===== src/rtl/alu_regfile_pipe.sv =====
// Two-stage execute/write-back datapath: register file with two operand ports and a
// debug port, immediate operand, S1 result forwarding, and a registered ALU with flags.
module alu_regfile_pipe #(
  parameter  int WIDTH = 32,
  parameter  int DEPTH = 32,
  localparam int AW    = $clog2(DEPTH),
  localparam int SW    = $clog2(WIDTH)
) (
  input  logic             clk,
  input  logic             Reset_n,
  input  logic             In_Valid,
  input  logic [3:0]       ALU_OP,
  input  logic [AW-1:0]    R_Addr_A,
  input  logic [AW-1:0]    R_Addr_B,
  input  logic [AW-1:0]    W_Addr,
  input  logic             Write_Reg,
  input  logic             Use_Imm,
  input  logic [WIDTH-1:0] Imm,
  input  logic             Clear_Flags,
  input  logic [AW-1:0]    R_Addr_C,
  output logic [WIDTH-1:0] R_Data_C,
  output logic             Out_Valid,
  output logic [WIDTH-1:0] Result,
  output logic             ZF,
  output logic             OF,
  output logic             CF,
  output logic             OF_Sticky
);

  typedef enum logic [3:0] {
    OP_AND  = 4'd0,
    OP_OR   = 4'd1,
    OP_XOR  = 4'd2,
    OP_NOR  = 4'd3,
    OP_ADD  = 4'd4,
    OP_SUB  = 4'd5,
    OP_SLT  = 4'd6,
    OP_SLL  = 4'd7,
    OP_SRL  = 4'd8,
    OP_SRA  = 4'd9,
    OP_SLTU = 4'd10,
    OP_PASS = 4'd11
  } alu_op_e;

  logic [WIDTH-1:0] rf_q [DEPTH];
  logic [WIDTH-1:0] rf_d [DEPTH];

  logic             s1_valid_q, s1_valid_d;
  alu_op_e          s1_op_q,    s1_op_d;
  logic [WIDTH-1:0] s1_a_q,     s1_a_d;
  logic [WIDTH-1:0] s1_b_q,     s1_b_d;
  logic [AW-1:0]    s1_waddr_q, s1_waddr_d;
  logic             s1_wen_q,   s1_wen_d;

  logic             out_valid_q, out_valid_d;
  logic [WIDTH-1:0] result_q,    result_d;
  logic             zf_q, zf_d, of_q, of_d, cf_q, cf_d;
  logic             sticky_q,    sticky_d;

  logic [WIDTH-1:0] alu_f;
  logic             alu_of, alu_cf;
  logic [WIDTH:0]   sum_ext, diff_ext;
  logic [SW-1:0]    shamt;

  logic             s1_fwd_ok, fwd_a, fwd_b;
  logic [WIDTH-1:0] rf_a, rf_b, op_a, op_b;

  // Extended ALU on the S1 operands; diff_ext's top bit is the unsigned borrow.
  always_comb begin
    alu_f    = '0;
    alu_of   = 1'b0;
    alu_cf   = 1'b0;
    sum_ext  = {1'b0, s1_a_q} + {1'b0, s1_b_q};
    diff_ext = {1'b0, s1_a_q} - {1'b0, s1_b_q};
    shamt    = s1_a_q[SW-1:0];
    case (s1_op_q)
      OP_AND:  alu_f = s1_a_q & s1_b_q;
      OP_OR:   alu_f = s1_a_q | s1_b_q;
      OP_XOR:  alu_f = s1_a_q ^ s1_b_q;
      OP_NOR:  alu_f = ~(s1_a_q | s1_b_q);
      OP_ADD: begin
        {alu_cf, alu_f} = sum_ext;
        alu_of = (s1_a_q[WIDTH-1] == s1_b_q[WIDTH-1]) && (alu_f[WIDTH-1] != s1_a_q[WIDTH-1]);
      end
      OP_SUB: begin
        {alu_cf, alu_f} = diff_ext;
        alu_of = (s1_a_q[WIDTH-1] != s1_b_q[WIDTH-1]) && (alu_f[WIDTH-1] != s1_a_q[WIDTH-1]);
      end
      OP_SLT:  alu_f = WIDTH'($signed(s1_a_q) < $signed(s1_b_q));
      OP_SLL:  alu_f = s1_b_q << shamt;
      OP_SRL:  alu_f = s1_b_q >> shamt;
      OP_SRA:  alu_f = $unsigned($signed(s1_b_q) >>> shamt);
      OP_SLTU: alu_f = WIDTH'(s1_a_q < s1_b_q);
      OP_PASS: alu_f = s1_a_q;
      default: alu_f = '0;
    endcase
  end

  // Operand fetch: S1's pending write-back overrides the register file so that
  // back-to-back dependent operations see the architecturally current value.
  always_comb begin
    s1_fwd_ok = s1_valid_q && s1_wen_q;
    rf_a      = (R_Addr_A == '0) ? '0 : rf_q[R_Addr_A];
    rf_b      = (R_Addr_B == '0) ? '0 : rf_q[R_Addr_B];
    fwd_a     = s1_fwd_ok && (R_Addr_A != '0) && (R_Addr_A == s1_waddr_q);
    fwd_b     = s1_fwd_ok && (R_Addr_B != '0) && (R_Addr_B == s1_waddr_q);
    op_a      = fwd_a ? alu_f : rf_a;
    op_b      = Use_Imm ? Imm : (fwd_b ? alu_f : rf_b);
    R_Data_C  = (R_Addr_C == '0) ? '0 : rf_q[R_Addr_C];
  end

  // NOTE: combinational blocks use blocking '=' with a default for every signal first,
  // so later lines see earlier values and no path is left to infer a latch.
  always_comb begin
    s1_valid_d = In_Valid;
    s1_op_d    = s1_op_q;
    s1_a_d     = s1_a_q;
    s1_b_d     = s1_b_q;
    s1_waddr_d = s1_waddr_q;
    s1_wen_d   = s1_wen_q;
    if (In_Valid) begin
      s1_op_d    = alu_op_e'(ALU_OP);
      s1_a_d     = op_a;
      s1_b_d     = op_b;
      s1_waddr_d = W_Addr;
      s1_wen_d   = Write_Reg;
    end

    out_valid_d = s1_valid_q;
    result_d    = s1_valid_q ? alu_f          : result_q;
    zf_d        = s1_valid_q ? (alu_f == '0)  : zf_q;
    of_d        = s1_valid_q ? alu_of         : of_q;
    cf_d        = s1_valid_q ? alu_cf         : cf_q;

    // A new overflow beats a same-cycle clear.
    if (s1_valid_q && alu_of) sticky_d = 1'b1;
    else if (Clear_Flags)     sticky_d = 1'b0;
    else                      sticky_d = sticky_q;

    rf_d = rf_q;
    if (s1_valid_q && s1_wen_q && (s1_waddr_q != '0)) rf_d[s1_waddr_q] = alu_f;
  end

  // NOTE: sequential state uses non-blocking '<=' so every flop samples pre-edge values.
  always_ff @(posedge clk or negedge Reset_n) begin
    if (!Reset_n) begin
      s1_valid_q  <= 1'b0;
      s1_op_q     <= OP_AND;
      s1_a_q      <= '0;
      s1_b_q      <= '0;
      s1_waddr_q  <= '0;
      s1_wen_q    <= 1'b0;
      out_valid_q <= 1'b0;
      result_q    <= '0;
      zf_q        <= 1'b0;
      of_q        <= 1'b0;
      cf_q        <= 1'b0;
      sticky_q    <= 1'b0;
    end else begin
      s1_valid_q  <= s1_valid_d;
      s1_op_q     <= s1_op_d;
      s1_a_q      <= s1_a_d;
      s1_b_q      <= s1_b_d;
      s1_waddr_q  <= s1_waddr_d;
      s1_wen_q    <= s1_wen_d;
      out_valid_q <= out_valid_d;
      result_q    <= result_d;
      zf_q        <= zf_d;
      of_q        <= of_d;
      cf_q        <= cf_d;
      sticky_q    <= sticky_d;
    end
  end

  // NOTE: the register file must read zero after reset, so it is built from resettable
  // flops rather than an inferred RAM macro, which could not be cleared in one edge.
  always_ff @(posedge clk or negedge Reset_n) begin
    if (!Reset_n) begin
      for (int i = 0; i < DEPTH; i++) rf_q[i] <= '0;
    end else begin
      for (int i = 0; i < DEPTH; i++) rf_q[i] <= rf_d[i];
    end
  end

  assign Out_Valid = out_valid_q;
  assign Result    = result_q;
  assign ZF        = zf_q;
  assign OF        = of_q;
  assign CF        = cf_q;
  assign OF_Sticky = sticky_q;

endmodule


===== config.mk =====
export PLATFORM = asap7
export DESIGN_NAME = alu_regfile_pipe
export DESIGN_NICKNAME = d
export VERILOG_FILES = /design/src/rtl/alu_regfile_pipe.sv
export SDC_FILE = /design/constraint.sdc
export NUM_CORES = 2
export LEC_CHECK = 0
export BUFFER_PORTS_ARGS = -buffer_cell BUFx2_ASAP7_75t_R
export CORE_AREA = 1 1 38 75.1
export CORNER = BC
export CTS_BUF_LIST = BUFx2_ASAP7_75t_R
export DETAILED_ROUTE_END_ITERATION = 6
export DIE_AREA = 0 0 39 76.1
export PLACE_DENSITY = 0.79
export RECOVER_POWER = 25
export SLEW_MARGIN = 20
export SYNTH_ARGS = -nofsm -noshare
export SYNTH_HDL_FRONTEND = slang
export SYNTH_SLANG_ARGS = --single-unit

===== constraint.sdc =====
# times in ps, capacitances in fF
create_clock -name clk -period 480 [get_ports clk]
set_input_delay 48 -clock clk [delete_from_list [all_inputs] [get_ports clk]]
set_output_delay 48 -clock clk [all_outputs]
set_load 3 [all_outputs]

== Yosys cells after proc, flatten, opt, wreduce, memory -nomap -nowiden ==
Index checks and enable logic that the tools add are counted.
Word-level totals
  register bits after elaboration: 1136
  input port bits: 62
  output and inout bits: 69
  word-level logic and storage cells: 123
Cells by class
  $add $sub $neg: 2
  $lt $le $gt $ge: 7
  equal/unequal tests: 17
  shifts and indexed selects: 3
  mux-type cells: 23
  bitwise operators: 8
  reduce and logical (&&, ||, !) cells: 19
Operators by type and width (number)
  bitwise mux 1024 bit: 1
  binary-select mux 32 bit (select 5 bit): 3
  two-way mux 32 bit: 13
  one-hot mux 32 bit (12 select lines): 1
  demux 32 bit (select 5 bit): 1
  < comparator 32 bit: 2
  adder 32 x 32 -> 33 bit: 1
  subtractor 32 x 32 -> 33 bit: 1
  bitwise AND 32 bit: 1
  logical NOT 32 bit: 1
  inverter 32 bit: 1
  bitwise OR 32 bit: 1
  left shift 32 x 5 -> 32 bit: 1
  right shift 32 x 5 -> 32 bit: 1
  >>> shifter 32 x 5 -> 32 bit: 1
  bitwise XOR 32 bit: 1
  >= comparator 6 bit (second input constant): 4
  inverter 5 -> 6 bit: 4
  equality test 4 x 3 -> 1 bit (second input constant): 4
  equality test 4 bit (second input constant): 4
  logical NOT 5 bit: 3
  nonzero test 5 bit: 3
  equality test 5 bit: 2
  logical AND 1 bit: 10
  other kinds (9): 14

== Depth between registers and ports, before layout ==
  depth in word-level cells: 7
  gate-level depth with buffers: 19
  mapped depth without buffers: 16

== Worst setup path before layout ==
No wires, ideal clock.
  path kind: reg-to-reg
  start point: register s1_a_q[0]
  end point: register zf_q, in the netlist ZF
  setup time: 14.9 ps
  arrival time: 433.2 ps
  required time: 465.1 ps
  path slack: 31.9 ps
  cell stages (with the launch flop): 19
  path buffers: 4
  period minus slack after synthesis: 448.1 ps
  path through: DFFASRHQNx1 -> BUFx2 -> BUFx2 -> BUFx2 -> NOR2x1 -> INVx1 -> FAx1 -> INVx1 -> MAJx2 -> MAJx2 -> XNOR2x2 -> OA221x2 -> OA211x2 -> BUFx2 -> AND4x1 -> AND4x1 -> AND5x1 -> AND5x1 -> AO32x1
On the way
  cells in the longest elaborated chain, start to end: 4
  elaborated cells between the ends (all ways): 13
  classes of those cells: add/sub: 2; order compare: 2; shift: 3; mux: 1; bitwise: 4; reduce/logical: 1
RTL lines
  start, declared: RTL line 50  | logic [WIDTH-1:0] s1_a_q, s1_a_d;
  start signal, assigned: RTL line 149  | s1_a_q <= '0;
  start signal, assigned: RTL line 162  | s1_a_q <= s1_a_d;
  parallel branches: the longest is 2 deep, another holds subtractor 32 x 32 -> 33 bit
  one-hot mux 32 bit (12 select lines) *: RTL line 76  | case (s1_op_q)
  logical NOT 32 bit *: RTL line 131  | zf_d = s1_valid_q ? (alu_f == '0) : zf_q;
  end signal, assigned: RTL line 168  | zf_q <= zf_d;
  end, declared: RTL line 57  | logic zf_q, zf_d, of_q, of_d, cf_q, cf_d;
Mark *: on every way between the ends.
A chain may end at the register's enable or synchronous reset.

== Final worst setup path ==
  start point: register s1_a_q[1]
  end point: register s1_b_q[27]
On the way
  cells in the longest elaborated chain, start to end: 4
  elaborated cells between the ends (all ways): 8
  classes of those cells: add/sub: 2; shift: 3; mux: 3
RTL lines
  subtractor 32 x 32 -> 33 bit, or another cell as far along: RTL line 74  | diff_ext = {1'b0, s1_a_q} - {1'b0, s1_b_q};
  one-hot mux 32 bit (12 select lines) *: RTL line 76
  two-way mux 32 bit * (2 in a row): RTL line 108  | op_b = Use_Imm ? Imm : (fwd_b ? alu_f : rf_b);
  end signal, assigned: RTL line 150  | s1_b_q <= '0;
  end signal, assigned: RTL line 163  | s1_b_q <= s1_b_d;
  end, declared: RTL line 51  | logic [WIDTH-1:0] s1_b_q, s1_b_d;
Every way passes the cells marked *; elsewhere a longest branch is shown, timed or not.

==> flow_summary.yaml <==
run_status:
  status: "finished, violations left"
  violations: "capacitance limit, slew limit, setup timing"
worst_setup_path:
  critPathMostFrequentCell: "OA211x2_ASAP7_75t_R"
  worst-endpoint-required_ps: 586
  crit_chain: "BUFx6f, OA211x2, OR5x1, OA211x2, OA221x2, OA211x2, OA21x2, AO221x1, OA21x2, AO221x1, OA211x2, BUFx2, AO21x2"
  reg2reg_setup_slack_ps: -15
  worst_path_largest_cell_delay_ps: 65
  worstSetupStartpointType: "flop"
  r2r_cells: 13
  crit_arrival_ps: 601
  critical_path.n_buffers_inverters: 2
  worst_r2r_endpoint: "s1_b_q[27]$_DFFE_PN0P_"
  r2r_start: "s1_a_q[1]$_DFFE_PN0P_"
  worst_setup_path_type: "flop to flop"
  worstSetupEndpointType: "flop"
  slowest_cp_cell: "OA211x2_ASAP7_75t_R"
  timing.critical_path.max_delay_family: "compound AO/OA/AOI/OAI gates"
  crit_fanout: 90
power_and_ir_drop:
  fin_total_pwr_mw: 14.9
  power.share.combinational_pct: 51.4
  switching_share_pct: 41.8
  power.static_leakage_nw: 793
  part_of_the_total_power_dissipated_in_sequential_elements_pct: 34.1
  power_frac_clock_pct: 14.5
  cellPowerDensity_nw_per_um2: 10400
  internal-power_mw: 8.65
  p_sw_mw: 6.23
  max-vdd-ir-drop_mv: 3.97
layout:
  final_cell_mix: "1967 x NAND2x1_ASAP7_75t_R, 1364 x OA211x2_ASAP7_75t_R, 1253 x OA21x2_ASAP7_75t_R"
  flow.area_growth_from_synthesis_pct: 5.41
  num_antenna_cells: 0
  drive_gt1_share_pct: 35.3
  final_cell_area_um2: 1430
  fillers: 13800
  post_layout_utilization_of_the_core_pct: 52.4
  nets: 12100
  final_common_cell: "NAND2x1_ASAP7_75t_R"
floorplan:
  dieWidth_um: 39
  die_height_um: 76.1
  rows: 274
  die_area_um2: 2970
  initial_utilization_pct: 49.7
  coreArea_um2: 2730
  io_pins: 131
placement:
  numPortBuffers: 130
  placed_cell_area_um2: 1400
  gp_congestion: 0.685
  dpl_worst_slack_ps: 38.8
  place.detailed.hpwl_um: 31100
route:
  detail_route.drc_violations: 0
  routed-via-count: 124000
  route.m3.wl_um: 22300
  vias_per_inst: 9.68
  number_of_nets_with_antenna_violations_after_detailed_routing: 0
  drt_pass1_iterations: 7
  wl_per_cell_um: 3.79
  totalWireLength_um: 48600
  dr.first_iter.drc_count: 4684
  length_of_routed_wiring_on_m2_um: 11500
  detailroute.wirelength.m4_um: 11200
sta:
  fmax_mhz: 2020
  max_slew.worst_pin.slew_ps: 416
  timing_max_transition_violations_final: 181
  finClkSkew_ps: 15.9
  final.period_utilization_pct: 103
  rsz0062_at_grt: "no"
  max-slew-margin-rel_pct: -29.9
  setup_ws_ps: -15.0
  finalHoldViolCount: 0
  finalCriticalPeriod_ps: 495
  finalHoldWorstSlack_ps: 9.88
  finalSetupViolations: 56
logic_synthesis:
  synth_sequential_area_ratio_pct: 30.8
  async_flop_share_pct: 100
  top_area_cells_in_the_synthesized_netlist: "DFFASRHQNx1_ASAP7_75t_R 31%, NAND2x1_ASAP7_75t_R 13%, OA211x2_ASAP7_75t_R 12%, OA21x2_ASAP7_75t_R 9.4%, AO21x1_ASAP7_75t_R 6.5%"
  syn_inst: 11200
  synth_top_cell_by_area: "DFFASRHQNx1_ASAP7_75t_R"
  synth_flop_cell: "DFFASRHQNx1_ASAP7_75t_R"
  post_synth.cell_area_avg_um2: 0.121
  synthDominantCellAreaShare_pct: 30.8
  number_of_distinct_library_cells_after_synthesis: 47
  synth_area_um2: 1360
  yosys_register_bits: 1104
  yosys_warn_count: 1
global_route:
  grt_pass1_wl_um: 67100
  maximum_number_of_pins_on_one_net_before_global_route_repair: 98
  first_global_vias: 102000
  global_route.overflow_total: 0
  grt_util_all_layers_pct: 18.7
hold_path:
  worst_hold_path_cell_count: 7
  whs_endpoint: "s1_b_q[0]$_DFFE_PN0P_"
  min_path_type: "input pin to flop"
  hold_path.startpoint: "Imm[0]"
cts:
  tritoncts.num_buffers: 194
  clkLatencyLatePin_ps: 122
  clock_sinks: 1104
  clock_tree.buffer_depth: 4
  tritoncts: "done"
  clock_tree.htree_level_count: 4
  cts.reportedPaths.clkPinSlew_ps: 26
  root_buffer: "BUFx2_ASAP7_75t_R"
  cts_resized: 0
run:
  cap_violations: 1
## worst max-delay path by stage
| stage | from | endpoint | slack, ps | depth (start not counted) |
|---|---|---|---|---|
| floorplan | s1_a_q[0]$_DFFE_PN0P_ | ZF$_DFFE_PN0P_ | 32 | 18 |
| global placement | s1_a_q[1]$_DFFE_PN0P_ | s1_b_q[14]$_DFFE_PN0P_ | 37 | 13 |
| detailed placement | s1_a_q[1]$_DFFE_PN0P_ | s1_b_q[14]$_DFFE_PN0P_ | 39 | 13 |
| CTS | s1_b_q[8]$_DFFE_PN0P_ | s1_b_q[31]$_DFFE_PN0P_ | 27 | 16 |
| global route | s1_a_q[1]$_DFFE_PN0P_ | s1_b_q[27]$_DFFE_PN0P_ | 3 | 13 |
| finish | s1_a_q[1]$_DFFE_PN0P_ | s1_b_q[27]$_DFFE_PN0P_ | -15 | 13 |
## worst register-to-register path, delay by kind of cell (launching register included)
family / cells / stage delay, ps
flops: 1 / 51
simple gates: 1 / 42
compound gates: 10 / 350
buf+inv: 2 / 41
## synthesized netlist by cell type, types with 72 or more instances
cell	n
AND2x2_ASAP7_75t_R	245
AND3x1_ASAP7_75t_R	334
AO21x1_ASAP7_75t_R	1004
AO221x1_ASAP7_75t_R	203
AO32x1_ASAP7_75t_R	72
AOI21x1_ASAP7_75t_R	134
BUFx2_ASAP7_75t_R	1180
DFFASRHQNx1_ASAP7_75t_R	1104
INVx1_ASAP7_75t_R	682
NAND2x1_ASAP7_75t_R	1986
NOR2x1_ASAP7_75t_R	262
OA211x2_ASAP7_75t_R	1364
OA21x2_ASAP7_75t_R	1253
OR2x2_ASAP7_75t_R	121
OR3x1_ASAP7_75t_R	724
## repair_timing
item	4_1_cts	5_1_grt
endpoints found under the hold margin	916	3
setup endpoints to repair	0	0
setup buffers	0	0
hold buffers	177	3
## through the flow
stage	setup TNS, ps	cells
3_5_place_dp	0	12300
6_report	-162	12800
2_1_floorplan	0	12300
3_3_place_gp	0	12300
5_1_grt	0	12800
4_1_cts	0	12800
## power by group through the flow
stage / logic, mW / clock network [mW] / registers (mW)
global route: 7.81 / 2.23 / 5.12
detailed placement: 7.40 / 0 / 5.14
CTS: 7.46 / 2.09 / 5.06
floorplan: 6.44 / 0 / 5.02
finish: 7.65 / 2.15 / 5.07
global placement: 7.32 / 0 / 5.12
## sequential cells by signal, summed over array words and instances, names as in the netlist
register     cells
s1_wen_q         1
OF_Sticky        1
s1_waddr_q       5
s1_a_q          32
CF               1
out_valid_d      1
s1_op_q          4
Result          32
OF               1
Out_Valid        1
rf_q           992
s1_b_q          32
ZF               1
## final cells by class
type / count / area (µm²) / area share, %
Multi-Input combinational cell: 8202 / 824 / 57.5
Tie cell: 1104 / 48.3 / 3.37
Clock inverter: 57 / 3.43 / 0.239
Inverter: 682 / 30.1 / 2.10
Tap cell: 686 / 20.0 / 1.40
Timing Repair Buffer: 754 / 69.6 / 4.86
Clock buffer: 260 / 19.0 / 1.32
Sequential cell: 1104 / 419 / 29.2
## logic make-up (layout without fill, tap and decap cells)
family	count (synthesis)	after routing	synth area share [%]
flip-flops	1104	1104	30.8
XOR/XNOR	85	85	1.00
AO/OA/AOI/OAI	4270	4270	34.3
adder cells (fa/ha/maj)	45	45	0.445
other	1	1104	0.00322
AND/OR/NAND/NOR	3802	3802	24.7
buffers and inverters	1887	1753	8.71
## layer usage
layer | part of all wire (%) | vias to the layer above | global-route usage (%)
M1 | - | 40200 | -
M2 | 24 | 65500 | 39.0
M3 | 46 | 16300 | 36.2
M4 | 23 | 2180 | 9.01
M5 | 6.9 | 162 | 7.52
M6 | 0.45 | 27 | 0.405
M7 | 0.23 | - | 0.380
Note: power is estimated with default switching activity, not from simulation.
